`src/rtl/rc522_scan_sequencer.sv`:
```
// rc522_scan_sequencer
// Walks an MFRC522 reader through a REQA and an ANTICOLL exchange using a
// one-outstanding register-access handshake, then publishes the 32-bit UID.
// Optional build macro: RFID_BCC_CHECK_EN -- when defined, the UID is only
// accepted if UID0^UID1^UID2^UID3 equals the received BCC byte.
module rc522_scan_sequencer #(
  parameter int POLL_MAX = 255,
  parameter int UID_BITS = 32
) (
  input  logic                clk_system,
  input  logic                reset_system,
  input  logic                start_scan,
  input  logic                abort,
  output logic                reg_req,
  output logic                reg_we,
  output logic [5:0]          reg_addr,
  output logic [7:0]          reg_wdata,
  input  logic                reg_ack,
  input  logic [7:0]          reg_rdata,
  output logic [UID_BITS-1:0] uid,
  output logic                uid_valid,
  output logic                busy,
  output logic                err,
  output logic [1:0]          err_code
);

  localparam int PW = $clog2(POLL_MAX + 1);
  localparam logic [PW-1:0] POLL_LIMIT = PW'(POLL_MAX);

  // RC522 register addresses
  localparam logic [5:0] ADDR_COMMAND     = 6'h01;
  localparam logic [5:0] ADDR_FIFO_DATA   = 6'h09;
  localparam logic [5:0] ADDR_FIFO_LEVEL  = 6'h0A;
  localparam logic [5:0] ADDR_BIT_FRAMING = 6'h0D;

  // Without the BCC check the BCC byte is still read but never stored
`ifdef RFID_BCC_CHECK_EN
  localparam int RX_BYTES = 5;
`else
  localparam int RX_BYTES = 4;
`endif

  typedef enum logic [3:0] {
    IDLE, REQA_WR, REQA_POLL, REQA_RD, AC_WR, AC_POLL, AC_RD, CHECK, DONE
  } state_t;

  state_t          r_state;
  state_t          w_state_next;

  logic            r_req;
  logic            r_we;
  logic [5:0]      r_addr;
  logic [7:0]      r_wdata;
  logic [2:0]      r_wr_idx;
  logic [2:0]      r_rd_cnt;
  logic [PW-1:0]   r_poll_cnt;
  logic            r_abort_lat;
  logic            r_busy;
  logic [1:0]      r_err_code;
  logic [31:0]     r_uid;
  logic            r_uid_valid;
  logic [7:0]      r_rx [RX_BYTES];

  logic            w_ack;
  logic            w_abort_pend;
  logic            w_access_state;
  logic            w_active;
  logic            w_abort_take;
  logic            w_wr_last;
  logic            w_rd_last;
  logic [7:0]      w_poll_thr;
  logic            w_poll_ok;
  logic [PW-1:0]   w_poll_cnt_inc;
  logic            w_poll_timeout;
  logic            w_bcc_ok;
  logic [31:0]     w_uid_word;
  logic            w_issue;
  logic            w_acc_we;
  logic [5:0]      w_acc_addr;
  logic [7:0]      w_acc_wdata;
  logic            w_err;

  // An ack only counts while our own request is outstanding
  assign w_ack          = reg_ack & r_req;
  assign w_abort_pend   = r_abort_lat | (abort & r_busy);
  assign w_access_state = (r_state == REQA_WR) || (r_state == REQA_POLL) ||
                          (r_state == REQA_RD) || (r_state == AC_WR) ||
                          (r_state == AC_POLL) || (r_state == AC_RD);
  assign w_active       = w_access_state || (r_state == CHECK);
  // Abort never cuts an access short: it waits for the ack if one is pending
  assign w_abort_take   = w_active & w_abort_pend & (~r_req | w_ack);

  assign w_wr_last      = ((r_state == REQA_WR) && (r_wr_idx == 3'd5)) ||
                          ((r_state == AC_WR)   && (r_wr_idx == 3'd6));
  assign w_rd_last      = ((r_state == REQA_RD) && (r_rd_cnt == 3'd1)) ||
                          ((r_state == AC_RD)   && (r_rd_cnt == 3'd4));
  assign w_poll_thr     = (r_state == AC_POLL) ? 8'd5 : 8'd2;
  assign w_poll_ok      = (reg_rdata >= w_poll_thr);
  assign w_poll_cnt_inc = r_poll_cnt + 1'b1;
  assign w_poll_timeout = ~w_poll_ok & (w_poll_cnt_inc == POLL_LIMIT);

  assign w_uid_word     = {r_rx[0], r_rx[1], r_rx[2], r_rx[3]};
`ifdef RFID_BCC_CHECK_EN
  assign w_bcc_ok       = ((r_rx[0] ^ r_rx[1] ^ r_rx[2] ^ r_rx[3]) == r_rx[4]);
`else
  assign w_bcc_ok       = 1'b1;
`endif

  assign reg_req   = r_req;
  assign reg_we    = r_we;
  assign reg_addr  = r_addr;
  assign reg_wdata = r_wdata;
  assign uid       = UID_BITS'(r_uid);
  assign uid_valid = r_uid_valid;
  assign busy      = r_busy;
  assign err       = w_err;
  assign err_code  = r_err_code;

  // State register
  always_ff @(posedge clk_system or posedge reset_system) begin
    if (reset_system) begin
      r_state <= IDLE;
    end else begin
      r_state <= w_state_next;
    end
  end

  // Next-state logic: phases advance only on acks of our own accesses
  always_comb begin
    w_state_next = r_state;
    case (r_state)
      IDLE:      if (start_scan) w_state_next = REQA_WR;
      REQA_WR:   if (w_ack && w_wr_last) w_state_next = REQA_POLL;
      REQA_POLL: if (w_ack) begin
                   if (w_poll_ok) w_state_next = REQA_RD;
                   else if (w_poll_timeout) w_state_next = DONE;
                 end
      REQA_RD:   if (w_ack && w_rd_last) w_state_next = AC_WR;
      AC_WR:     if (w_ack && w_wr_last) w_state_next = AC_POLL;
      AC_POLL:   if (w_ack) begin
                   if (w_poll_ok) w_state_next = AC_RD;
                   else if (w_poll_timeout) w_state_next = DONE;
                 end
      AC_RD:     if (w_ack && w_rd_last) w_state_next = CHECK;
      CHECK:     w_state_next = DONE;
      DONE:      w_state_next = IDLE;
      default:   w_state_next = IDLE;
    endcase
    if (w_abort_take) w_state_next = DONE;
  end

  // Output logic: which register access the current state wants, and err
  always_comb begin
    w_acc_we    = 1'b0;
    w_acc_addr  = 6'h00;
    w_acc_wdata = 8'h00;
    case (r_state)
      REQA_WR: begin
        w_acc_we = 1'b1;
        case (r_wr_idx)
          3'd0:    begin w_acc_addr = ADDR_COMMAND;     w_acc_wdata = 8'h00; end
          3'd1:    begin w_acc_addr = ADDR_FIFO_LEVEL;  w_acc_wdata = 8'h80; end
          3'd2:    begin w_acc_addr = ADDR_BIT_FRAMING; w_acc_wdata = 8'h07; end
          3'd3:    begin w_acc_addr = ADDR_FIFO_DATA;   w_acc_wdata = 8'h26; end
          3'd4:    begin w_acc_addr = ADDR_COMMAND;     w_acc_wdata = 8'h0C; end
          default: begin w_acc_addr = ADDR_BIT_FRAMING; w_acc_wdata = 8'h87; end
        endcase
      end
      AC_WR: begin
        w_acc_we = 1'b1;
        case (r_wr_idx)
          3'd0:    begin w_acc_addr = ADDR_COMMAND;     w_acc_wdata = 8'h00; end
          3'd1:    begin w_acc_addr = ADDR_FIFO_LEVEL;  w_acc_wdata = 8'h80; end
          3'd2:    begin w_acc_addr = ADDR_BIT_FRAMING; w_acc_wdata = 8'h00; end
          3'd3:    begin w_acc_addr = ADDR_FIFO_DATA;   w_acc_wdata = 8'h93; end
          3'd4:    begin w_acc_addr = ADDR_FIFO_DATA;   w_acc_wdata = 8'h20; end
          3'd5:    begin w_acc_addr = ADDR_COMMAND;     w_acc_wdata = 8'h0C; end
          default: begin w_acc_addr = ADDR_BIT_FRAMING; w_acc_wdata = 8'h80; end
        endcase
      end
      REQA_POLL, AC_POLL: w_acc_addr = ADDR_FIFO_LEVEL;
      REQA_RD, AC_RD:     w_acc_addr = ADDR_FIFO_DATA;
      default: ;
    endcase
    // A pending abort blocks any new access from being launched
    w_issue = w_access_state & ~r_req & ~w_abort_pend;
    w_err   = (r_state == DONE) && (r_err_code != 2'd0);
  end

  // Register-access handshake: launch, hold until ack, drop the cycle after
  always_ff @(posedge clk_system or posedge reset_system) begin
    if (reset_system) begin
      r_req   <= 1'b0;
      r_we    <= 1'b0;
      r_addr  <= 6'h00;
      r_wdata <= 8'h00;
    end else if (w_ack) begin
      r_req <= 1'b0;
    end else if (w_issue) begin
      r_req   <= 1'b1;
      r_we    <= w_acc_we;
      r_addr  <= w_acc_addr;
      r_wdata <= w_acc_wdata;
    end
  end

  // Step counters: write index, read counter and per-phase poll count
  always_ff @(posedge clk_system or posedge reset_system) begin
    if (reset_system) begin
      r_wr_idx   <= 3'd0;
      r_rd_cnt   <= 3'd0;
      r_poll_cnt <= '0;
    end else if (r_state == IDLE) begin
      r_wr_idx   <= 3'd0;
      r_rd_cnt   <= 3'd0;
      r_poll_cnt <= '0;
    end else if (w_ack) begin
      case (r_state)
        REQA_WR, AC_WR: begin
          if (w_wr_last) begin
            r_wr_idx   <= 3'd0;
            r_poll_cnt <= '0;
          end else begin
            r_wr_idx <= r_wr_idx + 3'd1;
          end
        end
        REQA_POLL, AC_POLL: begin
          if (w_poll_ok) r_rd_cnt <= 3'd0;
          else r_poll_cnt <= w_poll_cnt_inc;
        end
        REQA_RD, AC_RD: r_rd_cnt <= w_rd_last ? 3'd0 : r_rd_cnt + 3'd1;
        default: ;
      endcase
    end
  end

  // Capture the anticollision response bytes (UID0..UID3 and, if kept, BCC)
  always_ff @(posedge clk_system or posedge reset_system) begin
    if (reset_system) begin
      for (int i = 0; i < RX_BYTES; i++) r_rx[i] <= 8'h00;
    end else if ((r_state == AC_RD) && w_ack) begin
      for (int i = 0; i < RX_BYTES; i++) begin
        if (r_rd_cnt == 3'(i)) r_rx[i] <= reg_rdata;
      end
    end
  end

  // Abort latch: remembered while busy until it can take effect
  always_ff @(posedge clk_system or posedge reset_system) begin
    if (reset_system) begin
      r_abort_lat <= 1'b0;
    end else if ((r_state == IDLE) || (r_state == DONE) || w_abort_take) begin
      r_abort_lat <= 1'b0;
    end else if (abort && r_busy) begin
      r_abort_lat <= 1'b1;
    end
  end

  // Scan status: busy, error code and UID publication
  always_ff @(posedge clk_system or posedge reset_system) begin
    if (reset_system) begin
      r_busy      <= 1'b0;
      r_err_code  <= 2'd0;
      r_uid       <= 32'h0;
      r_uid_valid <= 1'b0;
    end else begin
      r_uid_valid <= 1'b0;
      case (r_state)
        IDLE: begin
          if (start_scan) begin
            r_busy     <= 1'b1;
            r_err_code <= 2'd0;
          end
        end
        DONE: r_busy <= 1'b0;
        default: begin
          if (w_abort_take) begin
            r_err_code <= 2'd3;
          end else if (((r_state == REQA_POLL) || (r_state == AC_POLL)) &&
                       w_ack && w_poll_timeout) begin
            r_err_code <= 2'd1;
          end else if (r_state == CHECK) begin
            if (w_bcc_ok) begin
              r_uid       <= w_uid_word;
              r_uid_valid <= 1'b1;
            end else begin
              r_err_code <= 2'd2;
            end
          end
        end
      endcase
    end
  end

endmodule

```
`config.mk`:
```
export PLATFORM = ihp-sg13g2
export DESIGN_NAME = rc522_scan_sequencer
export DESIGN_NICKNAME = d
export VERILOG_FILES = /design/src/rtl/rc522_scan_sequencer.sv
export SDC_FILE = /design/constraint.sdc
export NUM_CORES = 1
export LEC_CHECK = 0
export ABC_CLOCK_PERIOD_IN_PS = 3700
export BUFFER_PORTS_ARGS = -buffer_cell sg13g2_buf_2
export CORE_MARGIN = 20
export CORE_UTILIZATION = 60
export DETAILED_ROUTE_END_ITERATION = 16
export HOLD_SLACK_MARGIN = 0.02
export PLACE_DENSITY = 0.85
export REMOVE_ABC_BUFFERS = 1
export SYNTH_ARGS = -nofsm -noshare
export SYNTH_HDL_FRONTEND = slang
export SYNTH_SLANG_ARGS = --single-unit
```
`constraint.sdc`:
```
create_clock -name clk_system -period 3.7 [get_ports clk_system]
set_clock_uncertainty 0.15 [all_clocks]
set_input_delay 0.185 -clock clk_system [delete_from_list [all_inputs] [get_ports clk_system]]
set_output_delay 0.185 -clock clk_system [all_outputs]
set_load 0.1 [all_outputs]
```
# Word-level counts from Yosys, hierarchy flattened
# Index checks and enable logic that the tools add are counted.
[op_classes] n_lt_le_gt_ge=1 n_mux=48 multipliers=0 n_reduce_logical=54 shifts=0 n_addsub=3 n_bitwise=17 div=0 eq_ne=30
[op_table] operator="4-bit 2-to-1 mux" count=11
[op_table] operator="8-bit case mux with 5 select lines" count=1
[op_table] operator="8-bit 2-to-1 mux" count=4
[op_table] operator="4-bit case mux with 8 select lines" count=1
[op_table] operator="8-bit case mux with 2 select lines" count=2
[op_table] operator="8-bit case mux with 4 select lines" count=1
[op_table] operator="3-bit 2-to-1 mux" count=9
[op_table] operator="4-bit case mux with 3 select lines" count=2
[op_table] operator="3-bit != test (second input constant)" count=6
[op_table] operator="4-bit by 3-bit == test with 1-bit output (second input constant)" count=4
[op_table] operator="4-bit case mux with 4 select lines" count=1
[op_table] operator="2-bit OR reduction" count=8
[op_table] operator="2-bit AND reduction" count=7
[op_table] operator="3-bit by 2-bit == test with 1-bit output (second input constant)" count=4
[op_table] operator="3-bit == test (second input constant)" count=4
[op_table] operator="2-bit nonzero test" count=6
[op_table] operator="1-bit logical AND" count=11
[op_table] operator="1-bit logical OR" count=11
[op_table] operator="1-bit 2-to-1 mux" count=10
[op_table] operator="3-bit by 2-bit != test with 1-bit output (second input constant)" count=3
[op_table] operator="3-bit nonzero test" count=3
[op_table] operator="8-bit by 1-bit adder with 8-bit output (second input constant)" count=1
[op_table] operator="4-bit by 2-bit == test with 1-bit output (second input constant)" count=2
[op_table] operator="8-bit == test (second input constant)" count=1
[op_table] operator="19 further kinds" count=40
[totals] mem_count=0 in_bits=13 wordCells=170 ram_bits=0 regBits=103 out_inout_bits=53 mem_bits_ro=0 latch_bits=0

# Longest topological paths before layout
# Gate-level depths: netlist of run 1.
[logic_depth] word_depth=11 depth_mapped=9 mapped_depth_nobuf=6

# Least setup slack after synthesis of run 1
# Ideal clock, no wire load.
[synth_timing] kind="register -> output" from="register r_err_code[0], in the netlist err_code[0]" to="output err" path_buffers=0 path_slack_ps=1525 required_time_ps=3365 path_stages_with_launch=3 t_arrival_ps=1840 path_cell_list="dfrbpq_1 o21ai_1 nor4_1"
[synth_via] elab_chain_cells=2
[synth_lines] item="from (decl)" line_no="59" text="logic [1:0] r_err_code;"
[synth_lines] item="from (signal assigned)" line_no="263" text="r_err_code <= 2'd0;"
[synth_lines] item="from (signal assigned)" line_no="272" text="r_err_code <= 2'd0;"
[synth_lines] item="from (signal assigned)" line_no="278" text="r_err_code <= 2'd3;"
[synth_lines] item="2-bit nonzero test" line_no="187" text="w_err = (r_state == DONE) && (r_err_code != 2'd0);"
[synth_lines] item="1-bit logical AND" line_no="187"
[synth_lines] item="to (decl)" line_no="23" text="output logic err,"
# No other way between the ends.

# Final worst setup path of run 1
[layout_timing] from="register r_state[0]" to="register r_uid[3], in the netlist uid[3]"
[layout_via] elab_chain_cells=11 word_cells_on_any_way=29 cone_classes="order compare: 1; eq/ne: 8; mux: 1; bitwise: 7; reduce/logical: 12"
[layout_lines] item="from (decl)" line_no="47" text="state_t r_state;"
[layout_lines] item="from (signal assigned)" line_no="124" text="r_state <= w_state_next;"
[layout_lines] item="branches (longest 10 deep; another with 8-bit by 3-bit greater-or-equal comparator with 1-bit output)"
[layout_lines] item="4-bit AND reduction (no source line) (*)"
[layout_lines] item="to (signal assigned)" line_no="284" text="r_uid <= w_uid_word;"
[layout_lines] item="to (decl)" line_no="60" text="logic [31:0] r_uid;"
# Mark *: on every way between the ends.
# A chain may end at the register's enable or synchronous reset.

==> results of run 1 <==
-- cell usage in the layout, fill, tap and decap left out, types with 13 or more instances in the layout --
cell type and instances:
dfrbpq_1 100, mux2_1 68, buf_2 62, buf_1 34
nand2_1 32, o21ai_1 30, inv_1 24, nor2_1 19
a21oi_1 18, buf_8 16, nand2b_1 13
-- what timing repair did --
action | 4_1_cts | 5_1_grt
gates resized for setup | 0 | 0
hold buffers | 11 | 0
hold endpoints to repair | 37 | 0
-- power groups by stage --
stage | combinational, mW | clock [mW] | sequential (mW)
finish | 1.09 | 0.597 | 1.88
global route | 1.16 | 0.646 | 1.90
CTS | 1.08 | 0.604 | 1.88
detailed placement | 1.07 | 0 | 1.90
global placement | 1.05 | 0 | 1.89
floorplan | 0.493 | 0 | 2.22
-- per-stage QoR --
step / hold WS (ns) / setup WS (ns) / instances / instance area (um2)
floorplan: 0.113 / 0.740 / 399 / 8270
global placement: 0.124 / 1.66 / 495 / 9080
detailed placement: 0.128 / 1.59 / 495 / 9080
CTS: 0.0541 / 1.57 / 535 / 9720
global route: 0.0691 / 1.44 / 535 / 9720
finish: 0.0551 / 1.58 / 535 / 9720
-- flip-flops by register name (all words and copies together), names as in the netlist --
register	count
r_abort_lat	1
r_rx	32
reg_wdata	7
r_wr_idx	3
busy	1
uid_valid	1
reg_we	1
reg_req	1
err_code	2
uid	32
r_rd_cnt	3
reg_addr	4
r_state	4
r_poll_cnt	8
-- cell type report --
| class | instances | share of cell area |
|---|---|---|
| clock buffer | 17 | 0.0403 |
| clock inverter | 12 | 0.00672 |
| inverter | 12 | 0.00672 |
| multi-input combinational | 284 | 0.338 |
| sequential | 100 | 0.504 |
| tie | 3 | 0.00224 |
| timing repair buffer | 107 | 0.102 |
-- worst register-to-register path, delay by kind of cell (launching register included) --
| kind | cells | stage delay, ns |
|---|---|---|
| DFF | 1 | 0.24 |
| muxes | 1 | 0.21 |
| buffers and inverters | 2 | 0.55 |
| and+or+nand+nor | 3 | 0.86 |
-- kinds of logic after synthesis --
group,count (synthesis),synth area share
simple gates,144,0.155
buf+inv,44,0.0465
compound gates,72,0.0840
other cells,1,0.000845
flops,100,0.570
mux,68,0.144
-- worst max-delay path by stage --
stage                                 startpoint                   to  depth (start not counted)
final                     r_state[0]$_DFFE_PP0P_   uid[3]$_DFFE_PP0P_                          6
after global routing      r_state[2]$_DFFE_PP0P_  r_rx[6]$_DFFE_PP0P_                          5
after CTS                 r_state[0]$_DFFE_PP0P_   uid[3]$_DFFE_PP0P_                          6
after detailed placement  r_state[0]$_DFFE_PP0P_   uid[3]$_DFFE_PP0P_                          6
after global placement    r_state[2]$_DFFE_PP0P_  r_rx[4]$_DFFE_PP0P_                          5
after floorplan              reg_req$_DFFE_PP0P_   uid[0]$_DFFE_PP0P_                          4
-- metal layers --
| metal | GRT usage | vias to the layer above | share of wire | routed length [um] |
|---|---|---|---|---|
| Metal5 | 0 | - | 0.00076 | 11 |
| Metal2 | 0.195 | 1567 | 0.55 | 7970 |
| Metal3 | 0.120 | 59 | 0.43 | 6290 |
| Metal4 | 0 | 2 | 0.015 | 222 |
| Metal1 | - | 1774 | - | - |
==> results.ini, run 1 <==
[run_status]
outcome = finished, violations left
violations = max-fanout violations

[clock_network]
cts_setup_buffers = 0
clock_sink_count = 100
tritoncts_clock_tree = built
ctsLongestPathBuffers = 2
htreeDepth = 4
root_driver = buf_4
clkLatencyLatePin_ns = 0.33
cts_made_buffers = 17
clkSlewWorstSetupHoldPaths_ns = 0.04

[floorplan]
initial_core_util = 0.636
io-pin-count = 66
die-width_um = 160
nWellTaps = 0
die_area_um2 = 25500
core_region_area_um2 = 13500
std_cell_rows = 30
die_height_um = 160

[power_and_ir_drop]
power.net_switching_mw = 1.13
ir_worst_vdd_mv = 9.82
static-leakage-power_nw = 303
internal-power_mw = 2.44
clockPowerShare = 0.167
post_layout_total_power_mw = 3.57
portion_of_total_power_attributed_to_sequential_cells = 0.527
power_density_of_the_placed_cells_nw_per_um2 = 367
p_comb_frac = 0.305
swShare = 0.316

[yosys]
synth.ff_latch_count = 100
synth.avg_cell_area_um2 = 20.0
dominantRegCellSynth = dfrbpq_1
post_syn_instances = 429
synth.top_cell.area_share = 0.570
netlist_area_um2 = 8590
post-synth-top-area-cell = dfrbpq_1
yosys_warnings = 1
ys_types = 32
synth.area.top_cells = dfrbpq_1 57%, mux2_1 14%, o21ai_1 3.2%
yosys.cell_count.top_type = dfrbpq_1
yosysSeqAreaShare = 0.570
synth_commonest_cells = 100 x dfrbpq_1, 68 x mux2_1, 32 x nand2_1

[place]
port-buffer-count = 62
gpl.final_weighted_congestion = 0.533
dp.final_hpwl_um = 10900

[critical_path]
cp_data_required_time_ns = 3.76
cpMostUsedCell = buf_1
timing.reg2reg.worst_path_depth = 6
setup.worst_path.end_class = flop
worstSetupPathType = flop to flop
critical_path_arrival_ns = 2.18
critical-path-slowest-cell = nor3_1
timing.critical_path.from_type = flop
crit_buf_inv = 2
max_stage_delay_ns = 0.48
path_max_fanout = 8
cpLargestDelayFamily = simple AND/OR/NAND/NOR gates
critical_path.cell_chain = nor3_2 > nor4_2 > nor3_1 > buf_1 > buf_1 > mux2_1
regToRegEndpoint = uid[3]$_DFFE_PP0P_
timing.rr.start = r_state[0]$_DFFE_PP0P_
regToRegSetupSlack_ns = 1.58

[grt]
global_route.overflow_total = 0
grtUsageTotal = 0.0767
vias_in_the_first_global_route = 3508
grt_pass1_wl_um = 22800
grt_start_max_net_pins = 17
antenna_found_initial = 0

[layout]
synthToLayoutAreaGrowth_pct = 13.1
nFillCells = 573
final_util = 0.720
antennaDiodeCount = 0
multi_input_area_um2 = 3280
nets = 538
area_taken_by_flip_flops_and_latches_um2 = 4900
final_layout_size_suffix_gt1_frac = 0.163

[detailed_routing]
antenna_violating_nets_post_route = 0
drt-wirelength-per-cell_um = 27.1
detailedRoute.firstPassIterationCount = 4
post-route-drc-count = 0
routed_wl_um = 14500
via_count = 3402
drt_first_iter_violations = 180
drt-vias-per-instance = 6.36

[sta]
final_max_slew_viol_count = 0
max_freq_mhz = 472
layout_min_cycle_time_ns = 2.12
grt_setup_unrepaired = false
hold_viol_final = 0
drv_fanout = 1
timing.final.crit_share = 0.572
fin_tns_setup_ns = 0
timing_worst_slew_pin_value_ns = 0.991
timing.slew.headroom = 0.605
setup_viol = 0

[worst_hold_path]
holdCritPathClass = primary input to asynchronous set/reset pin

[job]
max_cap_violations = 0

No activity file was read; power rests on OpenSTA's default activity.
==> inputs of run 2 (changes only) <==
--- a/config.mk
+++ b/config.mk
@@ -5,13 +5,13 @@
 export SDC_FILE = /design/constraint.sdc
 export NUM_CORES = 1
 export LEC_CHECK = 0
-export ABC_CLOCK_PERIOD_IN_PS = 3700
+export ABC_CLOCK_PERIOD_IN_PS = 2000
 export BUFFER_PORTS_ARGS = -buffer_cell sg13g2_buf_2
 export CORE_MARGIN = 20
-export CORE_UTILIZATION = 60
+export CORE_UTILIZATION = 57
 export DETAILED_ROUTE_END_ITERATION = 16
 export HOLD_SLACK_MARGIN = 0.02
-export PLACE_DENSITY = 0.85
+export PLACE_DENSITY = 0.81
 export REMOVE_ABC_BUFFERS = 1
 export SYNTH_ARGS = -nofsm -noshare
 export SYNTH_HDL_FRONTEND = slang
==> constraint.sdc (replaced) <==
create_clock -name clk_system -period 2 [get_ports clk_system]
set_clock_uncertainty 0.15 [all_clocks]
set_input_delay 0.1 -clock clk_system [delete_from_list [all_inputs] [get_ports clk_system]]
set_output_delay 0.1 -clock clk_system [all_outputs]
set_load 0.1 [all_outputs]
==> run 2 against run 1 <==
The run still ends with max-fanout violations unresolved. Via count increased by 2.8%. Routed wire length up 2.6%. Clock power increased by 86%. Utilization is 3.3 points lower. Sequential share of layout area shrank 0.66 points. Worst hold slack better by 0.084 ns. Critical path depth is 1 higher. Register-to-register slack worse by 1.4 ns. Sequential cell count unchanged. Critical path type unchanged. Largest power group unchanged.
==> results.ini, run 2 (same netlist as run 1, synthesis figures left out) <==
[run_status]
outcome = finished, violations left
violations = max-fanout violations

[sta]
setup_viol = 0
layout_min_cycle_time_ns = 1.79
timing_worst_slew_pin_value_ns = 0.311
timing.final.crit_share = 0.895
fin_tns_setup_ns = 0
hold_viol_final = 0
hold_slack_ns = 0.139
max_freq_mhz = 559
post-route-worst-setup-slack_ns = 0.211
drv_fanout = 1
final_max_slew_viol_count = 0
grt_setup_unrepaired = false
timing.slew.headroom = 0.876

[clock_network]
htreeDepth = 4
ctsLongestPathBuffers = 2
ctsResizeCount = 0
clkLatencyLatePin_ns = 0.33
root_driver = buf_4
tritoncts_clock_tree = built
clock_sink_count = 100
clkSlewWorstSetupHoldPaths_ns = 0.04
cts_made_buffers = 17

[grt]
grt_pass1_wl_um = 23400
grt_start_max_net_pins = 17
antenna_found_initial = 0
vias_in_the_first_global_route = 3604
global_route.overflow_total = 0
grtUsageTotal = 0.0769

[place]
gpl.final_weighted_congestion = 0.495
dp_worst_setup_slack_ns = 0.228
dp.final_hpwl_um = 11200
port-buffer-count = 62

[critical_path]
crit_buf_inv = 1
critical_path_arrival_ns = 1.86
timing.critical_path.from_type = flop
cp_num_cells = 7
cp_data_required_time_ns = 2.07
max_stage_delay_ns = 0.27
timing.reg2reg.worst_path_depth = 7
setup.worst_path.end_class = flop
worstSetupPathType = flop to flop
critical-path-slowest-cell = nand3_1
critical_path.cell_chain = buf_1 > nor2b_2 > nand4_1 > nand3b_1 > nand3_1 > nor4_1 > nand2b_1
cpLargestDelayFamily = simple AND/OR/NAND/NOR gates
path_max_fanout = 8

[detailed_routing]
routed_wl_um = 14900
post-route-drc-count = 0
drt_first_iter_violations = 204
drt-vias-per-instance = 6.37
drt-wirelength-per-cell_um = 27.1
detailedRoute.firstPassIterationCount = 4
antenna_violating_nets_post_route = 0
via_count = 3496

[power_and_ir_drop]
ir_worst_vdd_mv = 6.86
power_density_of_the_placed_cells_nw_per_um2 = 675
static-leakage-power_nw = 348

[layout]
nFillCells = 631
antennaDiodeCount = 0
synthToLayoutAreaGrowth_pct = 14.6
mostFrequentLayoutCell = dfrbpq_1
final_layout_size_suffix_gt1_frac = 0.171
nets = 552
final_cell_mix = 100 x dfrbpq_1, 68 x mux2_1, 68 x buf_2

[job]
max_cap_violations = 0

[worst_hold_path]
worst_hold_path.num_cells = 2
holdCritPathClass = flop to flop

[floorplan]
die_height_um = 163
nWellTaps = 0
io-pin-count = 66
std_cell_rows = 31
core_region_area_um2 = 14300
die_area_um2 = 26500
initial_core_util = 0.599
die-width_um = 163

run 2: changes by cell type in the layout (fill, tap and decap cells not counted):
cell / previous run / this run
buf_1: 34 / 40
buf_2: 62 / 68
buf_4: 1 / 2
dlygate4sd3_1: 11 / 12
run 2: worst reg2reg max path, delay by kind of cell (launching register included):
| kind | cells | stage delay (ns) |
|---|---|---|
| AND/OR/NAND/NOR | 6 | 1.12 |
| flip-flops | 1 | 0.26 |
| buffers and inverters | 1 | 0.13 |
run 2: final cells by class:
type                    instances  area (um2)  share of cell area
flip-flops and latches        100        4900               0.498
multi-input cells             284        3280               0.334
repair buffers                121        1120               0.114
clock buffers                  17         392              0.0398
clock inverters                12        65.3             0.00663
inverters                      12        65.3             0.00663
tie cells                       3        21.8             0.00221
run 2: layer usage:
layer   global-route usage  vias up  wire length [um]
Metal1                   -     1807                 -
Metal2               0.200     1623              8080
Metal3               0.118       66              6420
Metal4                   0        0               370
Metal5                   0        -                 0
run 2: worst paths after layout:
check                      slack [ns]                       end                     start
max                              0.21    r_state[1]$_DFFE_PP0P_    r_state[0]$_DFFE_PP0P_
min                              0.14  reg_wdata[5]$_DFFE_PP0P_  reg_wdata[5]$_DFFE_PP0P_
max reg2reg                      0.21    r_state[1]$_DFFE_PP0P_    r_state[0]$_DFFE_PP0P_
min reg2reg                      0.14  reg_wdata[5]$_DFFE_PP0P_  reg_wdata[5]$_DFFE_PP0P_
max in group asynchronous        0.82       uid[14]$_DFFE_PP0P_              reset_system
min in group asynchronous        0.31      r_rx[18]$_DFFE_PP0P_              reset_system
run 2: where the power goes:
group / total, mW / internal [mW] / switching [mW]
combinational: 2.07 / 0.641 / 1.43
clock: 1.11 / 0.621 / 0.491
sequential: 3.46 / 3.28 / 0.186
run 2: through the flow:
step / utilization / power, mW / cell area [um2] / cells
after floorplan: - / 5.01 / 8270 / 399
after global placement: 0.641 / 5.48 / 9190 / 508
after detailed placement: 0.641 / 5.54 / 9190 / 508
after CTS: 0.686 / 6.66 / 9840 / 549
after global routing: 0.686 / 6.93 / 9840 / 549
final: 0.686 / 6.65 / 9840 / 549
run 2: repair_timing:
action | CTS | global route
setup endpoints to repair | 0 | 0
hold endpoints to repair | 41 | 0
hold buffers | 12 | 0
setup buffers | 0 | 0
==> inputs of run 3 (changes only) <==
--- a/config.mk
+++ b/config.mk
@@ -6,12 +6,12 @@
 export NUM_CORES = 1
 export LEC_CHECK = 0
 export ABC_CLOCK_PERIOD_IN_PS = 2000
-export BUFFER_PORTS_ARGS = -buffer_cell sg13g2_buf_2
 export CORE_MARGIN = 20
-export CORE_UTILIZATION = 57
+export CORE_UTILIZATION = 60
 export DETAILED_ROUTE_END_ITERATION = 16
-export HOLD_SLACK_MARGIN = 0.02
-export PLACE_DENSITY = 0.81
+export DONT_BUFFER_PORTS = 1
+export HOLD_SLACK_MARGIN = 0.12
+export PLACE_DENSITY = 0.8
 export REMOVE_ABC_BUFFERS = 1
 export SYNTH_ARGS = -nofsm -noshare
 export SYNTH_HDL_FRONTEND = slang
==> run 3 against run 2 <==
The flow still finishes with violations (max-fanout violations). Sequential share of layout area is 2.9 points higher. Cell count is 11% lower. Total power is 1.7% lower. Via count is 3.5% lower. Worst hold slack better by 0.010 ns. Worst setup slack worse by 0.10 ns. Global-route usage is 0.11 points lower. Maximum frequency is 5.5% lower. Sequential cell count stayed put. Die area is 3.8% lower. Routed wire length is 6.6% lower.
==> results.ini, run 3 (same netlist as run 1, synthesis figures left out) <==
[detailed_routing]
antenna_violating_nets_post_route = 0
drt-wirelength-per-cell_um = 28.3
drt_first_iter_violations = 157
via_count = 3375
drt-metal2-wl_um = 7200
metal3WireLength_um = 6330
routed-wl-metal4_um = 338
post-route-drc-count = 0
detailedRoute.firstPassIterationCount = 4
drt-vias-per-instance = 6.87
routed_wl_um = 13900
top_layer = Metal5

[critical_path]
worstSetupPathType = flop to flop
regToRegSetupSlack_ns = 0.11
timing.reg2reg.worst_path_depth = 7
cp_num_cells = 7
setup.worst_path.end_class = flop
crit_buf_inv = 1
critical_path_arrival_ns = 1.94
max_stage_delay_ns = 0.26
critical-path-slowest-cell = dfrbpq_1
critical_path.cell_chain = buf_1 > nor2b_2 > mux2_1 > nand3_1 > nand2b_1 > a22oi_1 > a21oi_1
path_max_fanout = 7
cpLargestDelayFamily = simple AND/OR/NAND/NOR gates
timing.critical_path.from_type = flop
cp_data_required_time_ns = 2.05

[sta]
max_freq_mhz = 528
timing_worst_slew_pin_value_ns = 0.459
post-route-worst-setup-slack_ns = 0.107
timing.final.crit_share = 0.947
grt_setup_unrepaired = false
layout_min_cycle_time_ns = 1.89
final_max_slew_viol_count = 0
fin_tns_setup_ns = 0
setup_viol = 0
drv_fanout = 1
timing.slew.headroom = 0.817
hold_viol_final = 0
hold_slack_ns = 0.149

[grt]
grtUsageTotal = 0.0758
antenna_found_initial = 0
grt_start_max_net_pins = 17
global_route.overflow_total = 0
grt_pass1_wl_um = 22200
vias_in_the_first_global_route = 3451

[job]
max_cap_violations = 0

[layout]
nFillCells = 580
finalNonFillerCells = 491
antennaDiodeCount = 0
final_layout_size_suffix_gt1_frac = 0.0611
nets = 494
synthToLayoutAreaGrowth_pct = 8.41
finish.instance_area_um2 = 9310
mostFrequentLayoutCell = dfrbpq_1
final_util = 0.690
final_cell_mix = 100 x dfrbpq_1, 68 x mux2_1, 45 x buf_1

[power_and_ir_drop]
power.net_switching_mw = 2.07
clockPowerShare = 0.170
static-leakage-power_nw = 323
power_density_of_the_placed_cells_nw_per_um2 = 702
swShare = 0.316
internal-power_mw = 4.47
post_layout_total_power_mw = 6.53
ir_worst_vdd_mv = 12.8
portion_of_total_power_attributed_to_sequential_cells = 0.603
p_comb_frac = 0.227

[floorplan]
die_height_um = 160
nWellTaps = 0
die-width_um = 160
std_cell_rows = 30
initial_core_util = 0.636
core_region_area_um2 = 13500
io-pin-count = 66
die_area_um2 = 25500

[place]
dpl_cell_area_um2 = 8640
gpl.final_weighted_congestion = 0.523
dp.final_hpwl_um = 10500
place_inst = 449
port-buffer-count = 0
dp_worst_setup_slack_ns = 0.177

[clock_network]
tritoncts_clock_tree = built
htreeDepth = 4
cts_made_buffers = 17
ctsResizeCount = 0
clkSlewWorstSetupHoldPaths_ns = 0.04
root_driver = buf_4
clock_sink_count = 100
cts_setup_buffers = 0
clkLatencyLatePin_ns = 0.34
ctsLongestPathBuffers = 2

[run_status]
outcome = finished, violations left
violations = max-fanout violations

[worst_hold_path]
holdCritPathClass = primary input to flop
worst_hold_path.num_cells = 3

[run 3: cell count changes in the layout (fill, tap and decap cells not counted), sizes merged]
cell         delta
dlygate4sd3     +1
buf            -59
[run 3: worst paths after layout]
check | start | to
min in group asynchronous | reset_system | uid[21]$_DFFE_PP0P_
max in group asynchronous | reset_system | r_rx[17]$_DFFE_PP0P_
min reg2reg | r_rx[15]$_DFFE_PP0P_ | r_rx[15]$_DFFE_PP0P_
max reg2reg | r_state[0]$_DFFE_PP0P_ | r_poll_cnt[3]$_DFFE_PP0P_
min | start_scan | busy$_DFFE_PP0P_
max | r_state[0]$_DFFE_PP0P_ | r_poll_cnt[3]$_DFFE_PP0P_
[run 3: worst min-delay path: stages]
cell           delay [ns]
dlygate4sd3_1        0.39
a21oi_1              0.08
a21oi_1              0.03
[run 3: layout make-up]
type | instances | area [um2] | area share
inverter | 12 | 65.3 | 0.00701
tie | 3 | 21.8 | 0.00234
multi-input combinational | 284 | 3280 | 0.353
clock buffer | 17 | 392 | 0.0421
sequential | 100 | 4900 | 0.526
timing repair buffer | 63 | 584 | 0.0627
clock inverter | 12 | 65.3 | 0.00701
[run 3: repair_timing]
item,4_1_cts,5_1_grt
hold buffers,13,0
endpoints found under the setup margin,0,0
hold endpoints to repair,94,0
[run 3: layer usage]
metal | vias up | GRT usage
Metal5 | - | 0
Metal3 | 69 | 0.124
Metal4 | 2 | 0.00142
Metal2 | 1609 | 0.185
Metal1 | 1695 | -
[run 3: power by group through the flow]
stage / clock network (mW) / logic (mW) / registers (mW)
floorplan: 0 / 0.912 / 4.10
global placement: 0 / 1.40 / 3.96
detailed placement: 0 / 1.42 / 3.98
CTS: 1.13 / 1.47 / 3.95
global route: 1.20 / 1.62 / 3.98
finish: 1.11 / 1.49 / 3.94
